--- src/rtl/sdram_pkg.sv ---
// Shared SDRAM monitor definitions: command codes, pin encodings,
// error codes and the init FSM state type.
package sdram_pkg;

   // Decoded command codes
   localparam logic [2:0] CMD_NOP          = 3'd0;
   localparam logic [2:0] CMD_ACTIVE       = 3'd1;
   localparam logic [2:0] CMD_READ         = 3'd2;
   localparam logic [2:0] CMD_WRITE        = 3'd3;
   localparam logic [2:0] CMD_PRECHARGE    = 3'd4;
   localparam logic [2:0] CMD_AUTO_REFRESH = 3'd5;
   localparam logic [2:0] CMD_LOAD_MODE    = 3'd6;
   localparam logic [2:0] CMD_BURST_TERM   = 3'd7;

   // Pin encodings as {cs_n, ras_n, cas_n, we_n}
   localparam logic [3:0] PIN_NOP          = 4'b0111;
   localparam logic [3:0] PIN_ACTIVE       = 4'b0011;
   localparam logic [3:0] PIN_READ         = 4'b0101;
   localparam logic [3:0] PIN_WRITE        = 4'b0100;
   localparam logic [3:0] PIN_PRECHARGE    = 4'b0010;
   localparam logic [3:0] PIN_AUTO_REFRESH = 4'b0001;
   localparam logic [3:0] PIN_LOAD_MODE    = 4'b0000;
   localparam logic [3:0] PIN_BURST_TERM   = 4'b0110;

   // Protocol violation codes; lower value wins on a tie
   localparam logic [3:0] ERR_NONE          = 4'd0;
   localparam logic [3:0] ERR_EARLY_CMD     = 4'd1;
   localparam logic [3:0] ERR_BAD_INIT_SEQ  = 4'd2;
   localparam logic [3:0] ERR_TIMING        = 4'd3;
   localparam logic [3:0] ERR_REFRESH_LATE  = 4'd4;
   localparam logic [3:0] ERR_BANK_CLOSED   = 4'd5;
   localparam logic [3:0] ERR_BANK_OPEN     = 4'd6;
   localparam logic [3:0] ERR_REF_BANK_OPEN = 4'd7;
   localparam logic [3:0] ERR_CKE_LOW       = 4'd8;

   typedef enum logic [2:0] {
      ST_POWERUP,
      ST_WAIT_PALL,
      ST_WAIT_REF1,
      ST_WAIT_REF2,
      ST_WAIT_LMR,
      ST_OPERATIONAL
   } state_t;

endpackage

--- src/rtl/sdram_cmd_decode.sv ---
// Combinational SDRAM pin-to-command decode.
module sdram_cmd_decode
   import sdram_pkg::*;
(
   input  logic       i_cs_n,
   input  logic       i_ras_n,
   input  logic       i_cas_n,
   input  logic       i_we_n,
   output logic [2:0] o_cmd
);

   // Map the four command pins onto a command code; deselect is NOP
   always_comb begin
      o_cmd = CMD_NOP;
      case ({i_cs_n, i_ras_n, i_cas_n, i_we_n})
         PIN_ACTIVE:       o_cmd = CMD_ACTIVE;
         PIN_READ:         o_cmd = CMD_READ;
         PIN_WRITE:        o_cmd = CMD_WRITE;
         PIN_PRECHARGE:    o_cmd = CMD_PRECHARGE;
         PIN_AUTO_REFRESH: o_cmd = CMD_AUTO_REFRESH;
         PIN_LOAD_MODE:    o_cmd = CMD_LOAD_MODE;
         PIN_BURST_TERM:   o_cmd = CMD_BURST_TERM;
         default:          o_cmd = CMD_NOP;
      endcase
   end

endmodule

--- src/rtl/sdram_cmd_monitor.sv ---
// SDRAM command-bus protocol monitor: init sequence FSM, guard timing,
// refresh interval and CKE checks, first-error latch.
// Define SDRAM_MON_BANK_CHECK_EN to compile in per-bank open-row tracking.
module sdram_cmd_monitor
   import sdram_pkg::*;
#(
   parameter int INIT_WAIT_CYCLES   = 16000,
   parameter int T_RP_CYCLES        = 2,
   parameter int T_RFC_CYCLES       = 6,
   parameter int T_MRD_CYCLES       = 2,
   parameter int REFRESH_MAX_CYCLES = 1250
) (
   input  logic        clk,
   input  logic        reset_port,
   input  logic        ram_side_cs_n_port,
   input  logic        ram_side_ras_n_port,
   input  logic        ram_side_cas_n_port,
   input  logic        ram_side_wr_en_port,
   input  logic        ram_side_ck_en_port,
   input  logic [11:0] ram_side_addr_port,
   input  logic [1:0]  ram_side_bank_addr_port,
   output logic        init_done_port,
   output logic [11:0] mode_reg_port,
   output logic [15:0] refresh_count_port,
   output logic        cmd_valid_port,
   output logic [2:0]  cmd_code_port,
   output logic [3:0]  bank_open_port,
   output logic        error_port,
   output logic [3:0]  error_code_port
);

   localparam int GMAX0 = (T_RP_CYCLES > T_RFC_CYCLES) ? T_RP_CYCLES : T_RFC_CYCLES;
   localparam int GMAX  = (GMAX0 > T_MRD_CYCLES) ? GMAX0 : T_MRD_CYCLES;
   localparam int GW    = $clog2(GMAX + 1);
   localparam int IW    = $clog2(INIT_WAIT_CYCLES + 1);
   localparam int RW    = $clog2(REFRESH_MAX_CYCLES + 1);

   logic [2:0]    w_cmd;
   logic          w_non_nop;
   logic          w_expected;
   logic          w_in_init;
   logic          w_oper;
   logic [8:1]    w_viol;
   logic [3:0]    w_err_code;

   state_t        r_state;
   logic [IW-1:0] r_init_cnt;
   logic [GW-1:0] r_guard;
   logic [RW-1:0] r_ref_timer;

   sdram_cmd_decode u_decode (
      .i_cs_n  (ram_side_cs_n_port),
      .i_ras_n (ram_side_ras_n_port),
      .i_cas_n (ram_side_cas_n_port),
      .i_we_n  (ram_side_wr_en_port),
      .o_cmd   (w_cmd)
   );

   assign w_non_nop = (w_cmd != CMD_NOP);
   assign w_oper    = (r_state == ST_OPERATIONAL);
   assign w_in_init = (r_state != ST_POWERUP) && (r_state != ST_OPERATIONAL);

   // Which command the init sequence is waiting for in the current state
   always_comb begin
      w_expected = 1'b0;
      case (r_state)
         ST_WAIT_PALL:               w_expected = (w_cmd == CMD_PRECHARGE) && ram_side_addr_port[10];
         ST_WAIT_REF1, ST_WAIT_REF2: w_expected = (w_cmd == CMD_AUTO_REFRESH);
         ST_WAIT_LMR:                w_expected = (w_cmd == CMD_LOAD_MODE);
         default:                    w_expected = 1'b0;
      endcase
   end

`ifdef SDRAM_MON_BANK_CHECK_EN
   logic [3:0] r_bank_open;

   // Open-row flags: ACTIVE opens a bank, PRECHARGE closes one or all
   always_ff @(posedge clk) begin
      if (reset_port) begin
         r_bank_open <= '0;
      end else begin
         case (w_cmd)
            CMD_ACTIVE:    r_bank_open[ram_side_bank_addr_port] <= 1'b1;
            CMD_PRECHARGE: begin
               if (ram_side_addr_port[10]) r_bank_open <= '0;
               else                        r_bank_open[ram_side_bank_addr_port] <= 1'b0;
            end
            default: ;
         endcase
      end
   end

   assign bank_open_port = r_bank_open;
`else
   logic [1:0] w_unused_bank;
   assign w_unused_bank  = ram_side_bank_addr_port;
   assign bank_open_port = '0;
`endif

   // Collect every violation present on the sampled command this cycle
   always_comb begin
      w_viol    = '0;
      w_viol[1] = (r_state == ST_POWERUP) && w_non_nop;
      w_viol[2] = w_in_init && w_non_nop && !w_expected;
      w_viol[3] = w_non_nop && (r_guard != '0);
      w_viol[4] = w_oper && (w_cmd != CMD_AUTO_REFRESH) &&
                  (r_ref_timer == RW'(REFRESH_MAX_CYCLES - 1));
`ifdef SDRAM_MON_BANK_CHECK_EN
      w_viol[5] = ((w_cmd == CMD_READ) || (w_cmd == CMD_WRITE)) &&
                  !r_bank_open[ram_side_bank_addr_port];
      w_viol[6] = (w_cmd == CMD_ACTIVE) && r_bank_open[ram_side_bank_addr_port];
      w_viol[7] = (w_cmd == CMD_AUTO_REFRESH) && (r_bank_open != '0);
`endif
      w_viol[8] = w_oper && !ram_side_ck_en_port;
   end

   // Lowest-numbered violation wins when several coincide
   always_comb begin
      w_err_code = ERR_NONE;
      for (int i = 8; i >= 1; i--)
         if (w_viol[i]) w_err_code = 4'(i);
   end

   // Init sequence FSM with power-up wait counter and mode register capture
   always_ff @(posedge clk) begin
      if (reset_port) begin
         r_state        <= ST_POWERUP;
         r_init_cnt     <= '0;
         init_done_port <= 1'b0;
         mode_reg_port  <= '0;
      end else begin
         case (r_state)
            ST_POWERUP: begin
               if (ram_side_ck_en_port) begin
                  if (r_init_cnt == IW'(INIT_WAIT_CYCLES - 1)) r_state <= ST_WAIT_PALL;
                  else                                          r_init_cnt <= r_init_cnt + IW'(1);
               end
            end
            ST_WAIT_PALL: if (w_expected) r_state <= ST_WAIT_REF1;
            ST_WAIT_REF1: if (w_expected) r_state <= ST_WAIT_REF2;
            ST_WAIT_REF2: if (w_expected) r_state <= ST_WAIT_LMR;
            ST_WAIT_LMR: begin
               if (w_expected) begin
                  r_state        <= ST_OPERATIONAL;
                  init_done_port <= 1'b1;
                  mode_reg_port  <= ram_side_addr_port;
               end
            end
            ST_OPERATIONAL: if (w_cmd == CMD_LOAD_MODE) mode_reg_port <= ram_side_addr_port;
            default: r_state <= ST_POWERUP;
         endcase
      end
   end

   // Shared guard countdown reloaded by PRECHARGE, AUTO_REFRESH and LOAD_MODE
   always_ff @(posedge clk) begin
      if (reset_port) begin
         r_guard <= '0;
      end else begin
         case (w_cmd)
            CMD_PRECHARGE:    r_guard <= GW'(T_RP_CYCLES - 1);
            CMD_AUTO_REFRESH: r_guard <= GW'(T_RFC_CYCLES - 1);
            CMD_LOAD_MODE:    r_guard <= GW'(T_MRD_CYCLES - 1);
            default: if (r_guard != '0) r_guard <= r_guard - GW'(1);
         endcase
      end
   end

   // Cycles since last refresh; only runs once operational, parks at the limit
   always_ff @(posedge clk) begin
      if (reset_port || !w_oper || (w_cmd == CMD_AUTO_REFRESH))
         r_ref_timer <= '0;
      else if (r_ref_timer != RW'(REFRESH_MAX_CYCLES - 1))
         r_ref_timer <= r_ref_timer + RW'(1);
   end

   // Command report pulse and saturating refresh tally
   always_ff @(posedge clk) begin
      if (reset_port) begin
         cmd_valid_port     <= 1'b0;
         cmd_code_port      <= CMD_NOP;
         refresh_count_port <= '0;
      end else begin
         cmd_valid_port <= w_non_nop;
         cmd_code_port  <= w_cmd;
         if ((w_cmd == CMD_AUTO_REFRESH) && (refresh_count_port != 16'hFFFF))
            refresh_count_port <= refresh_count_port + 16'd1;
      end
   end

   // Sticky first-error latch
   always_ff @(posedge clk) begin
      if (reset_port) begin
         error_port      <= 1'b0;
         error_code_port <= ERR_NONE;
      end else if (!error_port && (w_err_code != ERR_NONE)) begin
         error_port      <= 1'b1;
         error_code_port <= w_err_code;
      end
   end

endmodule

--- config.mk ---
export PLATFORM = asap7
export DESIGN_NAME = sdram_cmd_monitor
export DESIGN_NICKNAME = d
export VERILOG_FILES = /design/src/rtl/sdram_pkg.sv /design/src/rtl/sdram_cmd_decode.sv /design/src/rtl/sdram_cmd_monitor.sv
export SDC_FILE = /design/constraint.sdc
export NUM_CORES = 1
export LEC_CHECK = 0
export ABC_AREA = 1
export BUFFER_PORTS_ARGS = -buffer_cell BUFx2_ASAP7_75t_R
export CORE_UTILIZATION = 25
export CORNER = WC
export CTS_CLUSTER_DIAMETER = 8
export DETAILED_ROUTE_END_ITERATION = 10
export HOLD_SLACK_MARGIN = 3.0
export SKIP_LAST_GASP = 1
export SLEW_MARGIN = 5
export SYNTH_ARGS = -nofsm -noshare
export SYNTH_HDL_FRONTEND = slang
export SYNTH_SLANG_ARGS = --single-unit
--- constraint.sdc ---
# times in ps, capacitances in fF
create_clock -name clk -period 500 [get_ports clk]
set_input_delay 25 -clock clk [delete_from_list [all_inputs] [get_ports clk]]
set_output_delay 25 -clock clk [all_outputs]
set_load 2 [all_outputs]
==> qor.yml, run 1 <==
critical_path:
  crit_chain: "NOR2x2, NAND3x2, NOR2x2, AND2x4, NAND3x2, OAI21x1, NAND2x1, AOI21x1"
  worstSetupEndpointType: "flip-flop"
  worstPathMaxFanout: 12
  cpPeakStageDelay_ps: 110
  cp.arrival_ps: 509
  crit_type: "flip-flop to flip-flop"
  crit_required_ps: 568
  cp_slowest_cell: "DFFHQNx1"
  cp-start-kind: "flip-flop"
floorplanning:
  die_height_um: 16.97
  die_x_um: 16.97
  start_util_pct: 25.32
  core_sq_um: 221.3
  design.portCount: 63
  dieArea_sq_um: 288.0
  rows: 55
yosys:
  synth-simple-area-share_pct: 33.18
  synth_comb_area_leader: "simple AND/OR/NAND/NOR gates"
  yosys_register_bits: 69
  synth.area.top_cells: "DFFHQNx1 36%, NAND2x1 9.2%, NOR2x1 6.6%"
  postSynthCellCount: 466
  synth_top_area_share_pct: 35.91
  synth.largest_area_cell: "DFFHQNx1"
  ys_warn_count: 1
  ys_seq_area_share_pct: 35.91
  syn_area_sq_um: 56.03
  yosysUniqueCellTypes: 34
  yosys.area_share.adder_pct: 0
  synth_xor_area_share_pct: 2.004
  synth-compound-area-share_pct: 17.49
  syn_avg_cell_area_sq_um: 0.1202
timing:
  fin_crit_sh_pct: 88.31
  timing.fmax_ghz: 2.265
  setup_ws_ps: 58.43
  max_slew.worst_pin.slew_ps: 205.8
  finalCriticalPeriod_ps: 441.6
  fin_tns_setup_ps: 0
  slew_viol_final: 0
  slew-limit-headroom_pct: 35.69
  skew_ps: 5.470
  finalSetupViolCount: 0
  final_hold_viol_count: 0
  rsz0062_at_grt: "false"
place:
  gp_congestion: 0.5231
  port_buffers: 56
  dp_slack_ps: 58.81
  dpl.hpwl_um: 721.6
status:
  outcome: "finished, final reports clean"
power_and_ir_drop:
  seq_power_share_pct: 47.8
  switching_share_pct: 31.06
  power-per-cell-area_mw_per_mm2: 4759
  leakage_nw: 813.7
  ir_worst_vdd_mv: 1.081
  power.internal_mw: 0.2129
  pwr-share-comb_pct: 26.5
  p_clk_share_pct: 25.6
  p_sw_mw: 0.09627
finish:
  n_antenna_cell: 0
  num-nets-final: 562
  area_growth_pct: 16.24
  fin_util_pct: 29.43
  seqCellArea_sq_um: 20.12
  fillerInstances: 1033
  drive_gt1_share_pct: 35.78
  multi_input_area_sq_um: 29.51
routing:
  drtPass1Iterations: 3
  route.detailed.drc: 0
  viasPerCell: 5.640
  drtAntennaViolNets: 0
  route.vias.total: 3694
  wl_um: 948
  drt_iter0_markers: 54
  post_drt_wl_per_cell_um: 1.447
global_route:
  grt_max_degree: 26
  use_m3_pct: 8.088
  grt_util_m2_pct: 9.142
  globalRoute.busiestLayer: "M2"
  grt-ovfl-total: 0
  grt_pass1_vias: 3538
  use_m4_pct: 1.760
  track_usage_pct: 4.280
  grt_pass1_wl_mm: 1.562
cts:
  clk_path_buf_depth: 2
  clock-sinks: 69
  tritoncts: "built"
  htreeDepth: 3
  cts_made_buffers: 9
  cts_setup_buffers: 0
  clkTransAtPathRegs_ps: 32
  clock_latency_ps: 93
  root_buffer: "BUFx4"
hold_path:
  hold_class: "input port to flip-flop"
job:
  cap_violations: 0
## flip-flops by register name, indices dropped and copies added (netlist names), 3 cells and up
signal	cells
refresh_count_port	16
r_init_cnt	14
mode_reg_port	12
r_ref_timer	11
error_code_port	4
cmd_code_port	3
r_guard	3
r_state	3
## layout by cell type, fill, tap and decap left out, types with 3 or more instances in the layout
cell and instances:
BUFx2 91, DFFHQNx1 69, INVx1 68, NAND2x1 59, NOR2x1 42, AND3x1 28
AOI21x1 27, AND2x2 21, OAI21x1 21, INVx2 15, OA211x2 15, AO21x1 11
OA21x2 10, BUFx4 9, NOR2x2 8, NAND3x1 7, XOR2x2 6, OR3x1 4
TIELOx1 4, AND3x4 3, INVx3 3, NAND2x2 3, BUFx3 3
## per-stage QoR
step | hold slack, ps | total power [mW] | area (sq um) | instances
floorplan | 52.80 | 0.2205 | 56.16 | 469
global placement | 79.57 | 0.2337 | 61.57 | 611
detailed placement | 80.00 | 0.2338 | 61.57 | 611
CTS | 4.175 | 0.3137 | 65.06 | 654
global route | 3.446 | 0.3223 | 65.13 | 655
finish | 8.809 | 0.3100 | 65.13 | 655
## power by group through the flow
stage | clock, mW | combinational (mW) | sequential, mW
floorplan | 0 | 0.0678 | 0.153
global placement | 0 | 0.0803 | 0.153
detailed placement | 0 | 0.0805 | 0.153
CTS | 0.0820 | 0.0835 | 0.148
global route | 0.0861 | 0.0875 | 0.149
finish | 0.0795 | 0.0822 | 0.148
## cell type report
cell class / instances / area share [%]
multi-input combinational: 281 / 45.31
sequential: 69 / 30.89
timing repair buffer: 91 / 10.25
inverter: 85 / 6.134
tap: 110 / 4.925
clock buffer: 14 / 2.104
tie: 4 / 0.2686
clock inverter: 1 / 0.1119
## metal layers
| metal | up-vias | wire length [um] |
|---|---|---|
| M1 | 1593 | - |
| M2 | 1923 | 398 |
| M3 | 126 | 439 |
| M4 | 52 | 64 |
| M5 | 0 | 45 |
| M6 | 0 | 0 |
| M7 | - | 0 |
## worst paths after layout
kind,from,slack [ps],depth (start not counted),to
hold / removal,ram_side_wr_en_port,9,3,cmd_code_port[0]$_SDFF_PP0_
setup / recovery,refresh_count_port[0]$_SDFFE_PP0P_,58,8,refresh_count_port[8]$_SDFFE_PP0P_
hold reg to reg,r_init_cnt[3]$_SDFFE_PP0P_,80,1,r_init_cnt[3]$_SDFFE_PP0P_
setup reg to reg,refresh_count_port[0]$_SDFFE_PP0P_,58,8,refresh_count_port[8]$_SDFFE_PP0P_
## repair_timing
item                      in CTS  in global routing
gates resized for setup        0                  0
hold buffers                  28                  1
hold endpoints to repair      17                  1
## kinds of logic after synthesis
logic type | count (synthesis)
buffers and inverters | 115
xor gates and xnor gates | 7
AOI/OAI and AO/OA | 87
DFF | 69
and+or+nand+nor | 187
other | 1
## worst max-delay path, delay by kind of cell (launching register included)
kind,cells,cell delay [ps]
AO/OA/AOI/OAI,2,120
flip-flops,1,110
AND/OR/NAND/NOR,6,183
## cell usage after synthesis, drive strengths merged
library cell  number
INV               85
DFFHQN            69
NAND2             62
NOR2              50
AND3              32
BUF               30
AOI21             27
AND2              22
OAI21             21
OA211             15
AO21              11
OA21              10
NAND3              9
XOR2               6
OR3                4
AND4               2
AND5               2
AOI211             2
NOR3               2
AO32               1
OR2                1
OR4                1
TIELO              1
XNOR2              1
No activity file was read; power rests on OpenSTA's default activity.
==> run 2: changes to the inputs <==
==> constraint.sdc (replaced) <==
# times in ps, capacitances in fF
create_clock -name clk -period 369 [get_ports clk]
set_input_delay 18.45 -clock clk [delete_from_list [all_inputs] [get_ports clk]]
set_output_delay 18.45 -clock clk [all_outputs]
set_load 2 [all_outputs]
==> run 2 against run 1 <==
Effect of this change:
- the flow now finishes with violations (negative setup slack)
- combinational power grew 85%
- final cell count increased by 15%
- die area is the same
- cell area grew 14%
- first-iteration DRC count shrank 13%
- hold slack lost 0.86 ps
- core utilization grew 4.2 points
- routed wire length grew 8.5%
- largest power group unchanged
- highest routed layer unchanged
==> qor.yml, run 2 (same netlist as run 1, synthesis figures left out) <==
place:
  gp_congestion: 0.5006  # -4.3%
  placed_cells: 694  # +14%
  dp_slack_ps: -36.21  # -95.02 ps
  port_buffers: 56  # unchanged
  dpl.hpwl_um: 818.5  # +13%
timing:
  fin_tns_setup_ps: -213.7  # -213.7 ps
  fin_crit_sh_pct: 105.3  # +17 points
  rsz0062_at_grt: "true"
  slew_viol_final: 0  # unchanged
  final_hold_viol_count: 0  # unchanged
  finalCriticalPeriod_ps: 388.4  # -53.16 ps
  timing.fmax_ghz: 2.575  # +14%
  setup_ws_ps: -19.41  # -77.84 ps
  skew_ps: 6.053  # +0.5835 ps
  slew-limit-headroom_pct: 50.83  # +15 points
  max_slew.worst_pin.slew_ps: 157.3  # -48.44 ps
  finalSetupViolCount: 22  # +22
critical_path:
  crit_type: "flip-flop to flip-flop"
  ff2ff_setup_slack_ps: -19  # -78 ps
  r2r_start: "r_state[0]$_SDFFE_PP0P_"
  cp-start-kind: "flip-flop"
  r2r.worst_path.cells: 8  # unchanged
  crit_end: "r_init_cnt[11]$_SDFFE_PP0P_"
  worstSetupEndpointType: "flip-flop"
  r2r_end: "r_init_cnt[11]$_SDFFE_PP0P_"
  cp-startpoint: "r_state[0]$_SDFFE_PP0P_"
  cp.arrival_ps: 461  # -49 ps
  worstPathMaxFanout: 5  # -7
  crit_required_ps: 441  # -126 ps
power_and_ir_drop:
  power.internal_mw: 0.3296  # +55%
  p_sw_mw: 0.1386  # +44%
  pwr-share-comb_pct: 32.4  # +5.9 points
  leakage_nw: 1039  # +28%
  power-per-cell-area_mw_per_mm2: 6300  # +32%
  p_clk_share_pct: 25.3  # -0.3 points
  switching_share_pct: 29.54  # -1.5 points
  seq_power_share_pct: 42.4  # -5.4 points
  ir_worst_vdd_mv: 2.063  # +91%
finish:
  num-nets-final: 659  # +17%
  largest-register: "refresh_count_port"
  drive_gt1_share_pct: 49.14  # +13 points
  mostFrequentLayoutCells: "164 x BUFx2, 69 x DFFHQNx1, 63 x INVx1"
  fillerInstances: 1093  # +5.8%
  fin_util_pct: 33.65  # +4.2 points
  n_antenna_cell: 0  # unchanged
  area_growth_pct: 32.92
  largestRegisters: "refresh_count_port (16), r_init_cnt (14), mode_reg_port (12)"
  finalNonFillerCells: 751  # +15%
  final_common_cell: "BUFx2"
  largest_reg_flops: 16  # unchanged
floorplanning:
  rows: 55  # unchanged
  start_util_pct: 25.32  # unchanged
  die_x_um: 16.97  # unchanged
  dieArea_sq_um: 288.0  # unchanged
  core_sq_um: 221.3  # unchanged
  design.portCount: 63  # unchanged
  die_height_um: 16.97  # unchanged
cts:
  clock_latency_ps: 91  # about the same
  root_buffer: "BUFx4"
  clk_path_buf_depth: 2  # unchanged
  tritoncts: "built"
  clkTransAtPathRegs_ps: 31  # about the same
  cts_made_buffers: 9  # unchanged
  clock-sinks: 69  # unchanged
  htreeDepth: 3  # unchanged
global_route:
  grt-ovfl-total: 0  # unchanged
  grt_max_degree: 21  # -19%
  grt_pass1_vias: 4047  # +14%
  grt_pass1_wl_mm: 1.721  # +10%
  track_usage_pct: 4.620  # +0.34 points
routing:
  drt_iter0_markers: 47  # -13%
  wl_m4_um: 69  # +7.8%
  post_drt_wl_per_cell_um: 1.370  # -5.3%
  route.vias.total: 4073  # +10%
  viasPerCell: 5.423  # -3.8%
  route.detailed.drc: 0  # unchanged
  drtAntennaViolNets: 0  # unchanged
  wl_mm: 1.029  # +8.5%
  drtPass1Iterations: 2  # -1
  wl_m2_um: 396  # -0.50%
  wl_m3_um: 521  # +19%
status:
  violations: "negative setup slack"
  outcome: "complete, but fails checks"
hold_path:
  hold_class: "input port to flip-flop"
  hold_depth: 5  # +2
job:
  cap_violations: 0  # unchanged
[run 2: area by class of cell]
type / instances / area, sq um / area share [%]
Clock buffer: 14 / 1.633 / 2.193
Inverter: 85 / 4.112 / 5.521
Multi-Input combinational cell: 281 / 30.49 / 40.94
Sequential cell: 69 / 20.12 / 27.02
Tap cell: 110 / 3.208 / 4.307
Tie cell: 4 / 0.1750 / 0.2349
Timing Repair Buffer: 188 / 14.74 / 19.79
[run 2: worst max-delay path, cell delays in order (launching register included)]
cell	delay (ps)
DFFHQNx1	106
AND3x4	60
INVx4	15
AOI21x1	23
NAND2x2	40
NOR2x2	37
NAND2x2	25
AND2x2	32
OA21x2	31
[run 2: what timing repair did]
action,CTS,global route
setup buffers,8,4
setup endpoints to repair,32,46
resized for setup,12,17
hold buffers,30,1
pin swaps,16,17
hold endpoints to repair,24,1
cloned,0,0
[run 2: worst min-delay path by stage]
| stage | start | to | slack (ps) |
|---|---|---|---|
| floorplan | ram_side_cs_n_port | cmd_valid_port$_SDFF_PP0_ | 46 |
| global placement | ram_side_addr_port[11] | mode_reg_port[11]$_SDFFE_PP0P_ | 74 |
| detailed placement | ram_side_addr_port[6] | mode_reg_port[6]$_SDFFE_PP0P_ | 75 |
| CTS | ram_side_cs_n_port | cmd_valid_port$_SDFF_PP0_ | 5 |
| global route | ram_side_cs_n_port | cmd_valid_port$_SDFF_PP0_ | 5 |
| finish | ram_side_cs_n_port | cmd_valid_port$_SDFF_PP0_ | 8 |
[run 2: power by group through the flow]
stage          registers (mW)  clock network (mW)  logic, mW
3_3_place_gp            0.206                   0      0.134
5_1_grt                 0.199               0.127      0.160
2_1_floorplan           0.207                   0     0.0915
6_report                0.199               0.118      0.152
3_5_place_dp            0.206                   0      0.134
4_1_cts                 0.199               0.122      0.150
[run 2: through the flow]
stage	total power, mW	area [sq um]	hold WS, ps
2_1_floorplan	0.2985	56.67	46.25
5_1_grt	0.4866	74.47	4.725
4_1_cts	0.4711	73.45	5.354
3_3_place_gp	0.3394	68.73	74.47
3_5_place_dp	0.3397	68.73	74.78
6_report	0.4692	74.47	7.949
[run 2: routing by layer]
layer,vias to the layer above,global-route usage (%),part of all wire (%)
M2,2115,9.213,38
M3,130,9.733,51
M6,0,0,0
M5,0,1.538,4.0
M4,42,1.994,6.7
M7,-,0,0
M1,1786,-,-
==> run 3: changes to the inputs <==
==> constraint.sdc (replaced) <==
# times in ps, capacitances in fF
create_clock -name clk -period 439 [get_ports clk]
set_input_delay 21.95 -clock clk [delete_from_list [all_inputs] [get_ports clk]]
set_output_delay 21.95 -clock clk [all_outputs]
set_load 2 [all_outputs]
==> run 3 against run 2 <==
Effect of this change:
- the flow now finishes without violations
- global-route usage fell by 0.26 points
- hold slack improved by 1.4 ps
- core utilization fell by 3.7 points
- via count fell by 7.7%
- critical path type unchanged
- flip-flop and latch count did not move
- register-to-register slack improved by 39 ps
- sequential power fell by 16%
- total power fell by 22%
- clock skew rose by 0.96 ps
==> qor.yml, run 3 (same netlist as run 1, synthesis figures left out) <==
finish:
  fin_area_sq_um: 66.37  # -11%
  final_common_cell: "BUFx2"
  largest-register: "refresh_count_port"
  fillerInstances: 1055  # -3.5%
  multi_input_area_sq_um: 29.51  # -3.2%
  finalNonFillerCells: 667  # -11%
  seqCellArea_sq_um: 20.12  # unchanged
  area_growth_pct: 18.45
  num-nets-final: 574  # -13%
  largest_reg_flops: 16  # unchanged
  n_antenna_cell: 0  # unchanged
  fin_util_pct: 29.99  # -3.7 points
  drive_gt1_share_pct: 37.16  # -12 points
  mostFrequentLayoutCells: "98 x BUFx2, 69 x DFFHQNx1, 68 x INVx1"
  largestRegisters: "refresh_count_port (16), r_init_cnt (14), mode_reg_port (12)"
critical_path:
  r2r.worst_path.cells: 9  # +1
  cp-start-kind: "flip-flop"
  crit_required_ps: 512  # +71 ps
  cp.arrival_ps: 493  # +32 ps
  ff2ff_setup_slack_ps: 19  # +39 ps
  r2r_start: "r_state[0]$_SDFFE_PP0P_"
  r2r_end: "r_init_cnt[11]$_SDFFE_PP0P_"
  worstSetupEndpointType: "flip-flop"
  crit_type: "flip-flop to flip-flop"
  crit_end: "r_init_cnt[11]$_SDFFE_PP0P_"
  cp-startpoint: "r_state[0]$_SDFFE_PP0P_"
  worstPathMaxFanout: 6  # +1
cts:
  root_buffer: "BUFx4"
  clkTransAtPathRegs_ps: 36  # +4 ps
  clock_latency_ps: 93  # +2 ps
  tritoncts: "built"
  htreeDepth: 3  # unchanged
  clk_path_buf_depth: 2  # unchanged
  cts_made_buffers: 9  # unchanged
  clock-sinks: 69  # unchanged
  cts_resized: 0  # -12
floorplanning:
  die_height_um: 16.97  # unchanged
  start_util_pct: 25.32  # unchanged
  dieArea_sq_um: 288.0  # unchanged
  rows: 55  # unchanged
  design.portCount: 63  # unchanged
  core_sq_um: 221.3  # unchanged
  die_x_um: 16.97  # unchanged
power_and_ir_drop:
  leakage_nw: 840.8  # -19%
  power-per-cell-area_mw_per_mm2: 5545  # -12%
  ir_worst_vdd_mv: 1.779  # -14%
place:
  placed_cells: 619  # -11%
  port_buffers: 56  # unchanged
  dpl.hpwl_um: 725.3  # -11%
  dp_slack_ps: 19.79  # +56.00 ps
  gp_congestion: 0.5241  # +4.7%
  dpl-instance-area_sq_um: 62.27  # -9.4%
hold_path:
  hold_class: "input port to flip-flop"
  hp-start: "ram_side_cs_n_port"
job:
  cap_violations: 0  # unchanged
timing:
  timing.fmax_ghz: 2.383  # -7.4%
  fin_tns_setup_ps: 0  # +213.7 ps
  final_hold_viol_count: 0  # unchanged
  slew-limit-headroom_pct: 49.15  # -1.7 points
  setup_ws_ps: 19.37  # +38.77 ps
  max_slew.worst_pin.slew_ps: 162.7  # +5.371 ps
  rsz0062_at_grt: "false"
  finalCriticalPeriod_ps: 419.6  # +31.23 ps
  slew_viol_final: 0  # unchanged
  finalSetupViolCount: 0  # -100%
  fin_crit_sh_pct: 95.59  # -9.7 points
  skew_ps: 7.013  # +0.9597 ps
routing:
  drtPass1Iterations: 3  # +1
  route.vias.total: 3760  # -7.7%
  drtAntennaViolNets: 0  # unchanged
  wl_m2_um: 391  # -1.3%
  wl_m4_um: 84  # +22%
  drt_iter0_markers: 36  # -23%
  viasPerCell: 5.637  # +3.9%
  wl_um: 981  # -4.7%
  wl_m3_um: 464  # -11%
  route.detailed.drc: 0  # unchanged
  post_drt_wl_per_cell_um: 1.471  # +7.3%
global_route:
  grt-ovfl-total: 0  # unchanged
  grt_pass1_vias: 3537  # -13%
  grt_max_degree: 28  # +33%
  track_usage_pct: 4.357  # -0.26 points
  grt_pass1_wl_mm: 1.588  # -7.7%
status:
  outcome: "finished, final reports clean"
[run 3: cell count changes in the layout (fill, tap and decap cells not counted), moves of 3 or more]
| cell | previous run | this run |
|---|---|---|
| INVx3 | 1 | 5 |
| BUFx6f | 11 | 2 |
| NAND2x1 | 44 | 59 |
| AND3x1 | 25 | 28 |
| NAND2x2 | 18 | 3 |
| BUFx2 | 164 | 98 |
| INVx1 | 63 | 68 |
| INVx2 | 19 | 15 |
| BUFx3 | 13 | 3 |
| AND3x2 | 4 | 1 |
[run 3: cell type report]
| class | instances | area share, % |
|---|---|---|
| inverter | 85 | 6.019 |
| multi-input combinational | 281 | 44.46 |
| tie | 4 | 0.2636 |
| timing repair buffer | 103 | 11.67 |
| clock buffer | 12 | 2.109 |
| sequential | 69 | 30.32 |
| clock inverter | 3 | 0.3295 |
| tap | 110 | 4.833 |
[run 3: power breakdown]
| part | switching (mW) | internal (mW) |
|---|---|---|
| registers | 0.00650 | 0.161 |
| clock network | 0.0520 | 0.0476 |
| logic | 0.0555 | 0.0443 |
[run 3: repair_timing]
item,in CTS,in global routing
setup endpoints to repair,0,2
hold buffers,30,0
setup buffers,0,3
endpoints found under the hold margin,19,0
[run 3: how the worst min path moves through the flow]
stage | end | slack, ps | depth (start not counted)
2_1_floorplan | cmd_valid_port$_SDFF_PP0_ | 50 | 3
3_3_place_gp | mode_reg_port[1]$_SDFFE_PP0P_ | 78 | 2
3_5_place_dp | mode_reg_port[6]$_SDFFE_PP0P_ | 78 | 2
4_1_cts | cmd_valid_port$_SDFF_PP0_ | 7 | 5
5_1_grt | cmd_code_port[2]$_SDFF_PP0_ | 7 | 3
6_report | cmd_valid_port$_SDFF_PP0_ | 9 | 5
[run 3: metrics by stage]
| stage | hold slack [ps] | power, mW |
|---|---|---|
| floorplan | 49.75 | 0.2511 |
| global placement | 77.79 | 0.2687 |
| detailed placement | 78.00 | 0.2687 |
| CTS | 7.276 | 0.3701 |
| global route | 7.264 | 0.3823 |
| finish | 9.391 | 0.3680 |
[run 3: worst max-delay path, cell delays in order, from the launching register on]
cell,delay [ps]
DFFHQNx1,99
BUFx6f,39
AND3x4,40
INVx3,17
AOI21x1,21
NAND2x2,44
NOR2x2,46
NAND2x2,26
AND2x2,32
OA21x2,32
[run 3: metal layers]
metal  vias up  part of all wire (%)  track usage (%)
M1        1617                     -                -
M2        1971                    40            9.224
M3         126                    47            8.373
M4          46                   8.6            2.227
M5           0                   4.1            1.581
M6           0                     0                0
M7           -                     0                0
